### src/rtl/generador_aleatorio_pkg.sv
`default_nettype none
// ============================================================================
// Module   : generador_aleatorio_pkg
// Brief    : Shared constants for the random generator: Galois tap masks and
//            the default seed.
// Revision : 1.0
// ============================================================================
package generador_aleatorio_pkg;

    localparam logic [31:0] c_default_seed = 32'h0000_ACE1;

    // Right-shifting Galois tap masks for the supported LFSR widths.
    function automatic logic [31:0] taps_for(input int width);
        logic [31:0] taps;
        taps = 32'h0;
        case (width)
            4:       taps = 32'h0000_0009;
            8:       taps = 32'h0000_00B8;
            16:      taps = 32'h0000_B400;
            32:      taps = 32'hA300_0000;
            default: taps = 32'h0000_0000;
        endcase
        return taps;
    endfunction

endpackage
`default_nettype wire

### src/rtl/fifo_valores.sv
`default_nettype none
// ============================================================================
// Module   : fifo_valores
// Brief    : Power-of-two circular buffer holding generated values, with
//            synchronous flush and registered head output.
// Revision : 1.0
// ============================================================================
module fifo_valores #(
    parameter int WIDTH = 5,
    parameter int DEPTH = 4
) (
    input  logic                       clk,
    input  logic                       rst,
    input  logic                       flush,
    input  logic                       push,
    input  logic                       pop,
    input  logic [WIDTH-1:0]           din,
    output logic [WIDTH-1:0]           dout,
    output logic [$clog2(DEPTH+1)-1:0] count,
    output logic                       full,
    output logic                       empty
);

    localparam int c_aw = $clog2(DEPTH);
    localparam int c_cw = $clog2(DEPTH + 1);
    localparam logic [c_cw-1:0] c_depth_cnt = c_cw'(DEPTH);

    logic [WIDTH-1:0] r_mem [DEPTH];
    logic [c_aw-1:0]  r_wr_ptr;
    logic [c_aw-1:0]  r_rd_ptr;
    logic [c_cw-1:0]  r_count;
    logic             w_do_push;
    logic             w_do_pop;

    assign empty = (r_count == '0);
    assign full  = (r_count == c_depth_cnt);
    assign count = r_count;
    assign dout  = r_mem[r_rd_ptr];

    // A pop on an empty buffer is ignored; a full buffer accepts a push only
    // when the same-cycle pop frees the slot.
    assign w_do_pop  = pop && !empty && !flush;
    assign w_do_push = push && (!full || w_do_pop) && !flush;

    always_ff @(posedge clk or posedge rst) begin
        if (rst) begin
            r_wr_ptr <= '0;
            r_rd_ptr <= '0;
            r_count  <= '0;
        end else if (flush) begin
            r_wr_ptr <= '0;
            r_rd_ptr <= '0;
            r_count  <= '0;
        end else begin
            if (w_do_push) r_wr_ptr <= r_wr_ptr + 1'b1;
            if (w_do_pop)  r_rd_ptr <= r_rd_ptr + 1'b1;
            case ({w_do_push, w_do_pop})
                2'b10:   r_count <= r_count + 1'b1;
                2'b01:   r_count <= r_count - 1'b1;
                default: r_count <= r_count;
            endcase
        end
    end

    always_ff @(posedge clk) begin
        if (w_do_push) r_mem[r_wr_ptr] <= din;
    end

endmodule
`default_nettype wire

### src/rtl/generador_aleatorio.sv
`default_nettype none
// ============================================================================
// Module   : generador_aleatorio
// Brief    : Galois LFSR random source with optional repeat suppression,
//            feeding a small output buffer read with a ready handshake.
// Revision : 1.0
// ============================================================================
module generador_aleatorio
    import generador_aleatorio_pkg::*;
#(
    parameter int          LFSR_W = 16,
    parameter int          OUT_W  = 5,
    parameter int          DEPTH  = 4,
    parameter logic [31:0] SEED   = c_default_seed
) (
    input  logic                       clk,
    input  logic                       rst,
    input  logic                       en,
    input  logic                       seed_load,
    input  logic [LFSR_W-1:0]          seed,
    input  logic                       no_repeat,
    input  logic                       rd_ready,
    output logic [OUT_W-1:0]           rand_out,
    output logic                       rand_valid,
    output logic [$clog2(DEPTH+1)-1:0] count,
    output logic                       full
);

    localparam logic [LFSR_W-1:0] c_taps = LFSR_W'(taps_for(LFSR_W));
    localparam logic [LFSR_W-1:0] c_seed = LFSR_W'(SEED);

    logic [LFSR_W-1:0] r_lfsr;
    logic [OUT_W-1:0]  r_last_val;
    logic              r_last_valid;

    logic [LFSR_W-1:0] w_next;
    logic [OUT_W-1:0]  w_cand;
    logic              w_empty;
    logic              w_full;
    logic              w_pop;
    logic              w_step;
    logic              w_drop;
    logic              w_push;

    assign w_next = r_lfsr[0] ? ((r_lfsr >> 1) ^ c_taps) : (r_lfsr >> 1);
    assign w_cand = w_next[OUT_W-1:0];

    // seed_load overrides both generation and consumption for its cycle.
    assign w_pop  = !w_empty && rd_ready && !seed_load;
    assign w_step = en && !seed_load && (!w_full || w_pop);
    assign w_drop = no_repeat && r_last_valid && (w_cand == r_last_val);
    assign w_push = w_step && !w_drop;

    always_ff @(posedge clk or posedge rst) begin
        if (rst) begin
            r_lfsr       <= c_seed;
            r_last_val   <= '0;
            r_last_valid <= 1'b0;
        end else if (seed_load) begin
            // A zero seed would lock the register, so fall back to the default.
            r_lfsr       <= (seed == '0) ? c_seed : seed;
            r_last_valid <= 1'b0;
        end else begin
            if (w_step) r_lfsr <= w_next;
            if (w_push) begin
                r_last_val   <= w_cand;
                r_last_valid <= 1'b1;
            end
        end
    end

    fifo_valores #(
        .WIDTH (OUT_W),
        .DEPTH (DEPTH)
    ) u_fifo (
        .clk   (clk),
        .rst   (rst),
        .flush (seed_load),
        .push  (w_push),
        .pop   (w_pop),
        .din   (w_cand),
        .dout  (rand_out),
        .count (count),
        .full  (w_full),
        .empty (w_empty)
    );

    assign rand_valid = !w_empty;
    assign full       = w_full;

endmodule
`default_nettype wire

### config.mk
export PLATFORM = ihp-sg13g2
export DESIGN_NAME = generador_aleatorio
export DESIGN_NICKNAME = d
export VERILOG_FILES = /design/src/rtl/generador_aleatorio_pkg.sv /design/src/rtl/fifo_valores.sv /design/src/rtl/generador_aleatorio.sv
export SDC_FILE = /design/constraint.sdc
export NUM_CORES = 1
export LEC_CHECK = 0
export ABC_AREA = 1
export BUFFER_PORTS_ARGS = -buffer_cell sg13g2_buf_4
export CORE_MARGIN = 22
export CORE_UTILIZATION = 40
export DETAILED_ROUTE_END_ITERATION = 6
export PLACE_DENSITY = 0.66
export SLEW_MARGIN = 10
export SYNTH_ARGS = -nofsm -noshare
export SYNTH_HDL_FRONTEND = slang
export SYNTH_SLANG_ARGS = --single-unit
### constraint.sdc
create_clock -name clk -period 2.7 [get_ports clk]
set_input_delay 0 -clock clk [delete_from_list [all_inputs] [get_ports clk]]
set_output_delay 0 -clock clk [all_outputs]
set_load 0.01 [all_outputs]
### ihp-sg13g2_excerpts/config.mk
# Excerpt of ihp-sg13g2/config.mk
# A value set with ?= is a default, which the design's own settings replace.
export DONT_USE_CELLS += \
sg13g2_lgcp_1 \
sg13g2_sighold \
sg13g2_slgcp_1 \
sg13g2_dfrbp_2
export CORE_MARGIN ?= 17.5
export PLACE_DENSITY ?= 0.65
export MIN_ROUTING_LAYER    ?= Metal2
export MAX_ROUTING_LAYER    ?= Metal5
### ihp-sg13g2_excerpts/tech.lef
# Excerpt of ihp-sg13g2/lef/sg13g2_tech.lef
LAYER Metal2
  TYPE ROUTING ;
  DIRECTION VERTICAL ;
  PITCH 0.48 ;
  WIDTH 0.20 ;
END Metal2
LAYER Metal3
  TYPE ROUTING ;
  DIRECTION HORIZONTAL ;
  PITCH 0.42 ;
  WIDTH 0.20 ;
END Metal3
LAYER Metal4
  TYPE ROUTING ;
  DIRECTION VERTICAL ;
  PITCH 0.48 ;
  WIDTH 0.20 ;
END Metal4
LAYER Metal5
  TYPE ROUTING ;
  DIRECTION HORIZONTAL ;
  PITCH 0.42 ;
  WIDTH 0.20 ;
END Metal5
# Excerpt of ihp-sg13g2/lef/sg13g2_stdcell.lef
SITE CoreSite
  CLASS CORE ;
  SIZE 0.48 BY 3.78 ;
END CoreSite
### ihp-sg13g2_excerpts/setRC.tcl
# Excerpt of ihp-sg13g2/setRC.tcl
# Resistance in kohm and capacitance in pF, per um of wire. Final timing uses extracted values instead.
set_layer_rc -layer Metal2 -resistance 2.53519E-03 -capacitance 1.69121E-04
set_layer_rc -layer Metal3 -resistance 1.54329E-03 -capacitance 1.82832E-04
set_layer_rc -layer Metal4 -resistance 6.31424E-04 -capacitance 1.66454E-04
set_layer_rc -layer Metal5 -resistance 6.84051E-04 -capacitance 8.57431E-05
set_wire_rc -signal -resistance 2.07259E-03 -capacitance 1.73072E-04
set_wire_rc -clock -resistance 2.48603E-03 -capacitance 1.44812E-04
### ihp-sg13g2_excerpts/cells.lib
/* Parts of the Liberty data used for synthesis and timing (excerpt, values as in the source).
   Cells: for some kinds of gate, the type with the most instances after synthesis (run 1). Some
   cells of the worst setup path after layout (run 1) are included. Delay tables are given for some
   arcs of that path. Of an arc's conditions, only those that set its delay on the path are kept.
   Other cells, attributes and tables are omitted. */
/* ihp-sg13g2/lib/sg13g2_stdcell_typ_1p20V_25C.lib */
library (sg13g2_stdcell_typ_1p20V_25C) {
  delay_model : table_lookup;
  capacitive_load_unit (1,pf);
  leakage_power_unit : "1pW";
  time_unit : "1ns";
  voltage_unit : "1V";
  nom_temperature : 25;
  nom_voltage : 1.2;
  operating_conditions (sg13g2_stdcell_typ_1p20V_25C) {
    process : 1;
    temperature : 25;
    voltage : 1.2;
  }
  lu_table_template (TIMING_DELAY_7x7ds1) {
    variable_1 : input_net_transition;
    variable_2 : total_output_net_capacitance;
  }
  cell (sg13g2_dfrbpq_1) {
    area : 48.9888;
    cell_leakage_power : 510.516;
    pin (Q) {
      direction : "output";
      function : "IQ";
    }
    pin (CLK) {
      direction : "input";
      capacitance : 0.00276968;
    }
    pin (D) {
      direction : "input";
      capacitance : 0.00141962;
    }
    pin (RESET_B) {
      direction : "input";
      capacitance : 0.00508666;
    }
    ff (IQ,IQN) {
      clear : "RESET_B'";
      clocked_on : "CLK";
      next_state : "D";
    }
  }
  cell (sg13g2_nand2_1) {
    area : 7.2576;
    cell_leakage_power : 81.2456;
    pin (Y) {
      direction : "output";
      function : "!(A*B)";
    }
    pin (A) {
      direction : "input";
      capacitance : 0.00288593;
    }
    pin (B) {
      direction : "input";
      capacitance : 0.00297812;
    }
  }
  cell (sg13g2_nor2_1) {
    area : 7.2576;
    pin (Y) {
      direction : "output";
      function : "!(A+B)";
      timing () {
        related_pin : "B";
        timing_sense : negative_unate;
        timing_type : combinational;
        cell_rise (TIMING_DELAY_7x7ds1) {
          index_1 ("0.0186, 0.0966, 0.174, 0.3294, 0.6408, 1.263, 2.5074");
          index_2 ("0.001, 0.0234, 0.039, 0.0648, 0.108, 0.18, 0.3");
          values ( \
            "0.0354437, 0.167884, 0.257977, 0.406183, 0.654438, 1.06774, 1.75696", \
            "0.0583183, 0.203188, 0.293381, 0.442158, 0.690831, 1.10461, 1.79402", \
            "0.0706742, 0.236449, 0.327929, 0.476635, 0.725244, 1.14, 1.82824", \
            "0.0875366, 0.294866, 0.395804, 0.54924, 0.798443, 1.21217, 1.90141", \
            "0.110238, 0.382659, 0.507416, 0.682432, 0.944948, 1.36212, 2.05097", \
            "0.139966, 0.503209, 0.664244, 0.885028, 1.19355, 1.64636, 2.34522", \
            "0.178398, 0.659607, 0.878351, 1.16965, 1.5666, 2.11326, 2.89652" \
          );
        }
      }
    }
    pin (A) {
      direction : "input";
      capacitance : 0.00304068;
    }
    pin (B) {
      direction : "input";
      capacitance : 0.00291906;
    }
  }
  cell (sg13g2_o21ai_1) {
    area : 9.072;
    cell_leakage_power : 126.64;
    pin (Y) {
      direction : "output";
      function : "!((A1+A2)*B1)";
      timing () {
        related_pin : "B1";
        timing_sense : negative_unate;
        timing_type : combinational;
        when : "(!A1 * A2)";
        cell_rise (TIMING_DELAY_7x7ds1) {
          index_1 ("0.0186, 0.0966, 0.174, 0.3294, 0.6408, 1.263, 2.5074");
          index_2 ("0.001, 0.0234, 0.039, 0.0648, 0.108, 0.18, 0.3");
          values ( \
            "0.0262113, 0.103863, 0.156151, 0.242507, 0.386914, 0.627693, 1.0289", \
            "0.049992, 0.147256, 0.200681, 0.287231, 0.43188, 0.672791, 1.0747", \
            "0.0625123, 0.18345, 0.241251, 0.329751, 0.474512, 0.715363, 1.11694", \
            "0.0802571, 0.241576, 0.311932, 0.411152, 0.56194, 0.803997, 1.20556", \
            "0.103777, 0.328262, 0.421662, 0.547293, 0.722422, 0.979961, 1.38616", \
            "0.13537, 0.446501, 0.576663, 0.744918, 0.972709, 1.28196, 1.72688", \
            "0.176977, 0.604649, 0.788552, 1.02673, 1.33513, 1.7471, 2.29607" \
          );
        }
      }
    }
    pin (A1) {
      direction : "input";
      capacitance : 0.00337155;
    }
    pin (A2) {
      direction : "input";
      capacitance : 0.0033406;
    }
    pin (B1) {
      direction : "input";
      capacitance : 0.00320963;
    }
  }
}
Use of the excerpt's cells after synthesis (run 1)
Instances and area: nand2_1 (count 59, area of all instances 428.2 um2); dfrbpq_1 (count 49, area of all instances 2400.5 um2); o21ai_1 (count 42, area of all instances 381.0 um2); nor2_1 (count 13, area of all instances 94.3 um2); types not in the excerpt (21) (count 102, area of all instances 950.1 um2); all cells (count 265, area of all instances 4254.1 um2).

Slew, load and delay along the final worst setup path (run 1)
With extracted wires. A load is pins plus wire; the timer also models wire resistance, so a delay can differ from the table's value at that load.

Path type: reg2reg. Launch clock arrival: 0.2254 ns.

Arc by arc: dfrbpq_1 (timing arc CLK->Q, transitions rise->fall, input wire delay 0.0000 ns, input transition 0.0465 ns, fanout 6, load capacitance 0.0284 pF, arc delay 0.2336 ns); nor2_2 (timing arc A->Y, transitions fall->rise, input wire delay 0.0002 ns, input transition 0.0927 ns, fanout 4, load capacitance 0.0155 pF, arc delay 0.1093 ns); nand3b_1 (timing arc B->Y, transitions rise->fall, input wire delay 0.0001 ns, input transition 0.0868 ns, fanout 1, load capacitance 0.0045 pF, arc delay 0.1002 ns); nand2_1 (timing arc A->Y, transitions fall->rise, input wire delay 0.0000 ns, input transition 0.0687 ns, fanout 1, load capacitance 0.0074 pF, arc delay 0.0585 ns); nor2_2 (timing arc B->Y, transitions rise->fall, input wire delay 0.0001 ns, input transition 0.0476 ns, fanout 2, load capacitance 0.0066 pF, arc delay 0.0356 ns); buf_1 (timing arc A->X, transitions fall->fall, input wire delay 0.0001 ns, input transition 0.0258 ns, fanout 8, load capacitance 0.0418 pF, arc delay 0.1518 ns); nor2_1 (timing arc B->Y, transitions fall->rise, input wire delay 0.0006 ns, input transition 0.1341 ns, fanout 6, load capacitance 0.0254 pF, arc delay 0.2306 ns); buf_1 (timing arc A->X, transitions rise->rise, input wire delay 0.0002 ns, input transition 0.2259 ns, fanout 5, load capacitance 0.0254 pF, arc delay 0.1868 ns); a22oi_1 (timing arc B2->Y, transitions rise->fall, input wire delay 0.0004 ns, input transition 0.1106 ns, fanout 1, load capacitance 0.0022 pF, arc delay 0.0684 ns); dlygate4sd3_1 (timing arc A->X, transitions fall->fall, input wire delay 0.0000 ns, input transition 0.0577 ns, fanout 1, load capacitance 0.0047 pF, arc delay 0.3934 ns); o21ai_1 (timing arc B1->Y, transitions fall->rise, input wire delay 0.0000 ns, input transition 0.0415 ns, fanout 1, load capacitance 0.0022 pF, arc delay 0.0378 ns).

Data arrival time: 1.8329 ns. Required time: 2.8038 ns. Slack: 0.9709 ns.

==> reports/qor.yml, run 1 <==
outcome:
  status: "finished, final reports clean"
setup_path:
  start_kind: "flop"
  cp_max_fo: 8
  reg2reg_from: "u_fifo.count[0]"
  cp.required_ns: 2.80
  end_kind: "flop"
  setup.worst_path.start: "u_fifo.count[0]"
  critPathKind: "reg2reg"
  cp.arrival_ns: 1.83
global_routing:
  grt_antenna_before_repair: 0
  grt_pass1_vias: 2133
  grt-ovfl-total: 0
  grt_pass1_wl_um: 12900
  grt_use_total_pct: 5.31
  grt_max_degree: 9
cts:
  cts_tree: "built"
  h-tree-depth: 3
  clkSinkCount: 49
  clkLatencyLatePin_ns: 0.23
  numCtsBuffers: 9
  cts_setup_buffers: 0
  clk_pin_slew_ns: 0.05
  clock_path_buffers: 2
  clock-root-buffer: "buf_4"
sta:
  grt_setup_unrepaired: "false"
  finalSetupViolations: 0
  finalSetupTns_ns: 0
  slew_headroom_pct: 90.8
  holdWs_ns: 0.0187
  fmax_mhz: 578
  hold_viol_final: 0
  report.final.slew_viol_count: 0
  fanout_violations: 0
  max_slew.worst_pin.slew_ns: 0.230
  fin_crit_ns: 1.73
  timing.final.crit_share_pct: 64.0
  finClkSkew_ns: 0.00456
  finalWorstSetupSlack_ns: 0.971
power:
  power_density_nw_per_um2: 368
  leakage_nw: 354
  peakVddDrop_mv: 4.22
place:
  place_ws_ns: 1.20
  io_buffers: 31
  place_hpwl_um: 6030
  globalplace.congestion: 0.509
floorplanning:
  core_region_area_um2: 10500
  rows: 27
  fp.dieW_um: 147
  io_pins: 32
  die_area_um2: 21600
  num_tap_cells: 0
  die_h_um: 147
  floorplan.initialDensity_pct: 40.6
detailed_routing:
  ant_nets: 0
  wire_per_inst_um: 22.2
  viasPerCell: 5.73
  wirelength_um: 7860
  drc_errors: 0
  dr.pass1.iters: 4
  route.vias.total: 2028
  drt_iter0_drc: 81
layout:
  area_growth_pct: 24.6
  num_antenna_cells: 0
  final_common_cell: "nand2_1"
  final_cell_mix: "nand2_1, dfrbpq_1, o21ai_1"
  layout-drive-gt1-share_pct: 13.0
  nets: 371
  nFillCells: 603
logic_synthesis:
  seq_area_frac_synth_pct: 56.4
  yosysWarnings: 1
  synth_seq_cells: 49
  synth_area_um2: 4250
  synthCells: 265
  avgSynthCellArea_um2: 16.1
  yosysUniqueCellTypes: 25
worst_hold_path:
  hold_class: "in2reg"
  hp-start: "seed[13]"
job:
  drv_cap: 0
cell type report:
class | instances | area (um^2) | share of cell area, %
clock buffers | 9 | 131 | 2.46
flip-flops and latches | 49 | 2400 | 45.3
multi-input cells | 181 | 1610 | 30.3
tie cells | 20 | 145 | 2.74
inverters | 23 | 129 | 2.43
repair buffers | 65 | 851 | 16.1
clock inverters | 7 | 38.1 | 0.719
report_power, final:
part / switching [mW] / total, mW / internal [mW]
clock: 0.163 / 0.294 / 0.131
combinational: 0.202 / 0.394 / 0.192
sequential: 0.0759 / 1.26 / 1.19
total: 0.441 / 1.95 / 1.51
metal layers:
layer	wire length, um	GRT usage [%]	vias up
Metal1	-	-	1087
Metal2	4210	13.6	916
Metal3	3510	8.26	25
Metal4	140	0	0
Metal5	0	0	-
cell families (layout without fill, tap and decap cells):
| family | count (synthesis) | in the layout | share of synthesized area, % |
|---|---|---|---|
| AOI/OAI and AO/OA | 76 | 76 | 17.0 |
| xor gates and xnor gates | 8 | 8 | 2.73 |
| buffers and inverters | 34 | 104 | 5.63 |
| DFF | 49 | 49 | 56.4 |
| other | 1 | 20 | 0.171 |
| and+or+nand+nor | 97 | 97 | 18.0 |
worst max-delay path: stages (launching register included):
cell           delay [ns]
dfrbpq_1             0.23
nor2_2               0.11
nand3b_1             0.10
nand2_1              0.06
nor2_2               0.04
buf_1                0.15
nor2_1               0.23
buf_1                0.19
a22oi_1              0.07
dlygate4sd3_1        0.39
o21ai_1              0.04
final timing paths:
check	to	slack [ns]	depth (start not counted)
max in group asynchronous	r_lfsr[5]	2.12	4
min in group asynchronous	u_fifo.count[0]	0.11	2
worst max-delay path	r_lfsr[12]	0.97	10
worst min-delay path	r_lfsr[13]	0.02	4
worst max register to register	r_lfsr[12]	0.97	10
worst min register to register	u_fifo.r_mem[2][3]	0.29	2
sequential cells by signal (all words and copies together), names as in the netlist:
register and count:
r_last_valid 1, u_fifo.r_mem 20, r_last_val 5, u_fifo.r_rd_ptr 2, u_fifo.count 3, r_lfsr 16
u_fifo.r_wr_ptr 2
cell usage after synthesis:
cell type / count / area (um^2)
nand4_1: 2 / 21.8
xnor2_1: 5 / 72.6
a21oi_1: 15 / 136
dfrbpq_1: 49 / 2400
nand2b_1: 3 / 27.2
nor2b_1: 1 / 9.07
nand2_2: 2 / 21.8
buf_4: 1 / 14.5
o21ai_1: 42 / 381
buf_8: 1 / 23.6
tiehi: 1 / 7.26
nand2_1: 59 / 428
nor2_2: 2 / 21.8
nor3_1: 3 / 27.2
nor2_1: 13 / 94.3
xor2_1: 3 / 43.5
buf_1: 5 / 36.3
buf_2: 4 / 36.3
a21o_1: 1 / 12.7
nand3b_1: 1 / 12.7
inv_1: 21 / 114
a22oi_1: 18 / 195
nand3_1: 10 / 90.7
inv_2: 2 / 14.5
nor4_1: 1 / 10.9
through the flow:
stage          util (%)  instances  total power, mW  instance area, um^2
3_3_place_gp       46.3        321             1.65                 4860
2_1_floorplan         -        284             1.48                 4390
4_1_cts            50.6        354             1.96                 5300
6_report           50.6        354             1.95                 5300
5_1_grt            50.6        354             2.05                 5300
3_5_place_dp       46.3        321             1.65                 4860
timing repair:
action	4_1_cts	5_1_grt
hold buffers	17	0
endpoints found under the hold margin	15	0
resized for setup	0	0
Note: power is estimated with default switching activity, not from simulation.
==> run 2, diff against run 1 <==
clock period = 1.7 ns   (was 2.7 ns; I/O delays follow)
==> reports/qor.yml, run 2 (synthesis results as in run 1) <==
layout:
  final_common_cell: "nand2_1"
  fin_cells: 352  # -0.56%
  final_area_um2: 5280  # -0.41%
  num_antenna_cells: 0  # unchanged
  layout-drive-gt1-share_pct: 13.4  # +0.36 points
  largest-register: "u_fifo.r_mem"
  post-route-util_pct: 50.4  # -0.21 points
  final_cell_mix: "nand2_1, dfrbpq_1, o21ai_1"
  largest_register_ffs: 20  # unchanged
  nets: 369  # -0.54%
  area_growth_pct: 24.1
  reg_top3: "u_fifo.r_mem x20, r_lfsr x16, r_last_val x5"
sta:
  finalWorstSetupSlack_ns: 0.302  # -0.669 ns
  finalSetupTns_ns: 0  # unchanged
  fanout_violations: 0  # unchanged
  fmax_mhz: 715  # +24%
  timing.final.crit_share_pct: 82.2  # +18 points
  grt_setup_unrepaired: "false"
  max_slew.worst_pin.slew_ns: 0.241  # +0.0107 ns
  fin_crit_ns: 1.40  # -0.331 ns
  hold_viol_final: 0  # unchanged
  finClkSkew_ns: 0.00489  # +0.000325 ns
  report.final.slew_viol_count: 0  # unchanged
  holdWs_ns: 0.0213  # +0.00258 ns
  slew_headroom_pct: 90.4  # -0.43 points
  finalSetupViolations: 0  # unchanged
floorplanning:
  floorplan.initialDensity_pct: 40.6  # unchanged
  die_h_um: 147  # unchanged
  num_tap_cells: 0  # unchanged
  fp.dieW_um: 147  # unchanged
  core_region_area_um2: 10500  # unchanged
  die_area_um2: 21600  # unchanged
  rows: 27  # unchanged
  io_pins: 32  # unchanged
setup_path:
  cp_common_cell: "nor2_2"
  rrSetupSlack_ns: 0.30  # -0.67 ns
  cpMaxStageDelayCell: "dfrbpq_1"
  start_kind: "flop"
  cp_top_family: "simple AND/OR/NAND/NOR gates"
  cp_max_fo: 8  # unchanged
  end_kind: "flop"
  cp.required_ns: 1.80  # -1.00 ns
  cp.arrival_ns: 1.50  # -0.33 ns
  reg2reg_from: "u_fifo.count[0]"
  worst-path-buf-inv: 2  # -1
  critPathKind: "reg2reg"
  worstRegToRegCells: 9  # -1
  critPathMaxStageDelay_ns: 0.24  # -0.15 ns
  path_cells: "nor2_2, nand3b_1, nand2_1, nor2_2, nand2_2, inv_2, nand3_1, buf_1, o21ai_1"
  reg2reg_to: "u_fifo.r_mem[2][4]"
cts:
  numCtsBuffers: 9  # unchanged
  clkSinkCount: 49  # unchanged
  clock-root-buffer: "buf_4"
  cts-resized-gates: 0  # unchanged
  clk_pin_slew_ns: 0.05  # about the same
  clock_path_buffers: 2  # unchanged
  h-tree-depth: 3  # unchanged
  clkLatencyLatePin_ns: 0.23  # about the same
  cts_tree: "built"
detailed_routing:
  wl_metal3_um: 3390  # -3.4%
  drc_errors: 0  # unchanged
  wirelength_um: 7900  # +0.47%
  route.vias.total: 1983  # -2.2%
  drt-metal2-wl_um: 4380  # +4.0%
  drt_iter0_drc: 134  # +65%
  ant_nets: 0  # unchanged
  dr.pass1.iters: 5  # +1
  wire_per_inst_um: 22.4  # +1.0%
  wl_metal4_um: 126  # -10%
  viasPerCell: 5.63  # -1.7%
worst_hold_path:
  hp-start: "seed[13]"
  hold_depth: 4  # unchanged
  hold_class: "in2reg"
  min_to: "r_lfsr[13]"
power:
  peakVddDrop_mv: 4.78  # +13%
  finalPower_mw: 3.10  # +59%
  power_density_nw_per_um2: 587  # +60%
  leakage_nw: 349  # -1.5%
place:
  dp_cells: 320  # -0.31%
  place_area_um2: 4850  # -0.11%
  globalplace.congestion: 0.509  # -0.12%
  io_buffers: 31  # unchanged
  place_hpwl_um: 5960  # -1.2%
  place_ws_ns: 0.329  # -0.868 ns
job:
  drv_cap: 0  # unchanged
global_routing:
  grt_pass1_wl_um: 13100  # +1.3%
  grt_use_total_pct: 5.38  # +0.070 points
  grt_antenna_before_repair: 0  # unchanged
  grt_pass1_vias: 2093  # -1.9%
  grt_use_metal4_pct: 0  # unchanged
  grt-ovfl-total: 0  # unchanged
  use_metal2_pct: 13.9  # +0.30 points
  busiest_layer: "Metal2"
  grt_util_metal3_pct: 8.27  # +0.016 points
  grt_max_degree: 9  # unchanged
outcome:
  status: "finished, final reports clean"
## run 2: changes by cell type in the layout (fill, tap and decap cells not counted), sizes merged
cell,before,now
dlygate4sd3,17,16
buf,57,56
## run 2: report_power, final
group | total (mW) | switching [mW] | internal [mW]
logic | 0.630 | 0.322 | 0.307
clock network | 0.466 | 0.259 | 0.208
registers | 2.00 | 0.120 | 1.88
## run 2: layout make-up
cell class / count / area [um^2]
clock buffers: 9 / 131
inverters: 23 / 129
clock inverters: 7 / 38.1
flip-flops and latches: 49 / 2400
tie cells: 20 / 145
repair buffers: 63 / 829
multi-input cells: 181 / 1610
fillers: 639 / 5200
## run 2: per-layer routing
metal	up-vias	share of wire, %
Metal5	-	0
Metal4	0	1.6
Metal3	28	43
Metal2	876	55
Metal1	1079	-
## run 2: worst register-to-register path, delay by kind of cell (launching register included)
family	cells	stage delay, ns
AO/OA/AOI/OAI	1	0.11
buffers and inverters	2	0.27
AND/OR/NAND/NOR	6	0.64
flip-flops	1	0.24
## run 2: what timing repair did
item / in CTS / in global routing
endpoints found under the hold margin: 15 / 0
setup buffers: 0 / 0
hold buffers: 16 / 0
## run 2: worst max-delay path by stage
| stage | from | end | slack, ns | cells past startpoint |
|---|---|---|---|---|
| global route | u_fifo.count[0] | u_fifo.r_mem[2][2] | 0.10 | 9 |
| floorplan | u_fifo.count[0] | u_fifo.count[2] | 0.61 | 11 |
| detailed placement | u_fifo.count[0] | u_fifo.r_mem[2][2] | 0.33 | 9 |
| finish | u_fifo.count[0] | u_fifo.r_mem[2][4] | 0.30 | 9 |
| CTS | u_fifo.count[0] | u_fifo.r_mem[2][2] | 0.30 | 9 |
| global placement | r_lfsr[5] | u_fifo.r_mem[2][4] | 0.39 | 9 |
==> run 3, diff against run 2 <==
PLACE_DENSITY = 0.68   (was 0.66)
clock period = 1.19 ns   (was 1.7 ns; I/O delays follow)
==> reports/qor.yml, run 3 (synthesis results as in run 1) <==
layout:
  nFillCells: 588  # -8.0%
  final_common_cell: "nand2_1"
  post-route-util_pct: 52.0  # +1.6 points
  reg_top3: "u_fifo.r_mem x20, r_lfsr x16, r_last_val x5"
  final_cell_mix: "nand2_1, dfrbpq_1, o21ai_1, buf_4, inv_1"
  area_growth_pct: 28.1
  layout-drive-gt1-share_pct: 16.8  # +3.5 points
  num_antenna_cells: 0  # unchanged
  multi_input_area_um2: 1630  # +1.4%
  largest_register_ffs: 20  # unchanged
  nets: 385  # +4.3%
  seq_area_um2: 2400  # +0.15%
  largest-register: "u_fifo.r_mem"
sta:
  finalSetupViolations: 0  # unchanged
  fin_crit_ns: 1.14
  timing.final.crit_share_pct: 95.4
  fmax_mhz: 881
  max_slew.worst_pin.slew_ns: 0.228  # -0.0127 ns
  finClkSkew_ns: 0.00373  # -0.00116 ns
  report.final.slew_viol_count: 0  # unchanged
  fanout_violations: 0  # unchanged
  slew_headroom_pct: 90.9  # +0.51 points
  hold_viol_final: 0  # unchanged
  grt_setup_unrepaired: "true"
cts:
  clock_path_buffers: 2  # unchanged
  numCtsBuffers: 9  # unchanged
  clkLatencyLatePin_ns: 0.23  # about the same
  clkSinkCount: 49  # unchanged
  clk_pin_slew_ns: 0.05  # about the same
  clock-root-buffer: "buf_4"
  h-tree-depth: 3  # unchanged
  cts_tree: "built"
floorplanning:
  num_tap_cells: 0  # unchanged
  die_area_um2: 21600  # unchanged
  fp.dieW_um: 147  # unchanged
  die_h_um: 147  # unchanged
  io_pins: 32  # unchanged
  floorplan.initialDensity_pct: 40.6  # unchanged
  rows: 27  # unchanged
  core_region_area_um2: 10500  # unchanged
global_routing:
  grt_pass1_wl_um: 12400  # -5.7%
  grt_max_degree: 9  # unchanged
  grt_pass1_vias: 2052  # -2.0%
  use_metal2_pct: 13.1  # -0.82 points
  busiest_layer: "Metal2"
  grt_antenna_before_repair: 0  # unchanged
  grt_use_metal4_pct: 0  # unchanged
  grt_util_metal3_pct: 7.83  # -0.44 points
  grt_use_total_pct: 5.08  # -0.30 points
  grt-ovfl-total: 0  # unchanged
setup_path:
  cp_max_fo: 6  # -2
  cp_top_family: "buffers and inverters"
  path_depth: 10  # +1
  critPathKind: "in2reg"
  end_kind: "flop"
  start_kind: "input pin"
  worstRegToRegCells: 9  # unchanged
  cp.required_ns: 1.29  # -0.51 ns
  critPathMaxStageDelay_ns: 0.35  # +0.11 ns
  cp.arrival_ns: 1.23  # -0.27 ns
  worst-path-buf-inv: 4  # +2
  rrSetupSlack_ns: 0.06  # -0.24 ns
  path_cells: "dlygate4sd3_1, buf_4, nand3b_1, nand2_1, nor2_2, nand2_2, inv_4, nand3_1, buf_2, o21ai_1"
  reg2reg_to: "u_fifo.r_mem[1][2]"
  cpMaxStageDelayCell: "dlygate4sd3_1"
  reg2reg_from: "u_fifo.count[0]"
power:
  finalPower_mw: 4.47  # +44%
  leakage_nw: 349  # about the same
  clkPwrFrac_pct: 14.7  # -0.3 points
  sw_frac_of_total_pct: 22.4  # -0.22 points
  peakVddDrop_mv: 6.22  # +30%
  power_switching_mw: 1.00  # +43%
  p_seq_share_pct: 63.6  # -1.0 points
  p_int_mw: 3.47  # +45%
  power_density_nw_per_um2: 820  # +40%
  p_comb_share_pct: 21.6  # +1.3 points
detailed_routing:
  wire_per_inst_um: 21.4  # -4.6%
  ant_nets: 0  # unchanged
  drt_iter0_drc: 73  # -46%
  dr.pass1.iters: 4  # -1
  drc_errors: 0  # unchanged
  viasPerCell: 5.53  # -1.8%
  route.vias.total: 2036  # +2.7%
  wirelength_um: 7870  # -0.30%
job:
  drv_cap: 0  # unchanged
worst_hold_path:
  hp-start: "seed[10]"
  hold_depth: 4  # unchanged
  hold_class: "in2reg"
  min_to: "r_lfsr[10]"
place:
  globalplace.congestion: 0.525  # +3.1%
  place_hpwl_um: 6050  # +1.5%
  io_buffers: 31  # unchanged
outcome:
  status: "finished, final reports clean"
run 3: cell count changes in the layout (fill, tap and decap cells not counted), sizes merged:
cell,before,now
buf,56,72
run 3: power groups by stage:
stage | combinational, mW | clock [mW] | sequential (mW)
final | 0.966 | 0.658 | 2.84
after CTS | 0.949 | 0.679 | 2.84
after global placement | 0.897 | 0 | 2.86
after floorplan | 0.522 | 0 | 2.84
after detailed placement | 0.908 | 0 | 2.87
after global routing | 1.09 | 0.733 | 2.87
run 3: tightest hold or removal path: stages:
cell,delay (ns)
buf_4,0.06
inv_1,0.03
a22oi_1,0.05
o21ai_1,0.05
run 3: layout make-up:
| cell class | count | area share, % |
|---|---|---|
| inverter | 23 | 2.43 |
| tie | 20 | 2.66 |
| sequential | 49 | 44.1 |
| timing repair buffer | 79 | 17.8 |
| clock buffer | 9 | 2.40 |
| clock inverter | 7 | 0.699 |
| multi-input combinational | 181 | 29.9 |
run 3: per-layer routing:
| metal | vias up | wire length [um] |
|---|---|---|
| Metal1 | 1115 | - |
| Metal3 | 31 | 3390 |
| Metal5 | - | 0 |
| Metal4 | 0 | 165 |
| Metal2 | 890 | 4320 |
run 3: metrics by stage:
| stage | hold WS, ns | area, um^2 | cells | setup WS, ns | TNS (ns) |
|---|---|---|---|---|---|
| global route | 0.0187 | 5450 | 368 | -0.0407 | -0.288 |
| floorplan | 0.0826 | 4390 | 284 | 0.0993 | 0 |
| global placement | 0.160 | 4930 | 331 | 0.0362 | 0 |
| CTS | 0.0124 | 5360 | 363 | 0.0446 | 0 |
| detailed placement | 0.160 | 4930 | 331 | 0.0111 | 0 |
| finish | 0.0216 | 5450 | 368 | 0.0544 | 0 |
run 3: worst max-delay path by stage:
stage / from / to
final: rd_ready / u_fifo.r_mem[1][2]
after global routing: u_fifo.count[0] / u_fifo.r_mem[1][2]
after CTS: r_last_val[4] / u_fifo.r_mem[2][4]
after detailed placement: r_last_val[4] / r_last_val[2]
after global placement: r_lfsr[4] / r_last_val[4]
after floorplan: u_fifo.count[0] / u_fifo.count[2]
run 3: what timing repair did:
| action | in CTS | in global routing |
|---|---|---|
| hold endpoints to repair | 16 | 0 |
| pin swaps | 0 | 4 |
| hold buffers | 16 | 0 |
| cloned | 0 | 0 |
| setup buffers | 0 | 5 |
| resized for setup | 1 | 17 |
| setup endpoints to repair | 2 | 33 |
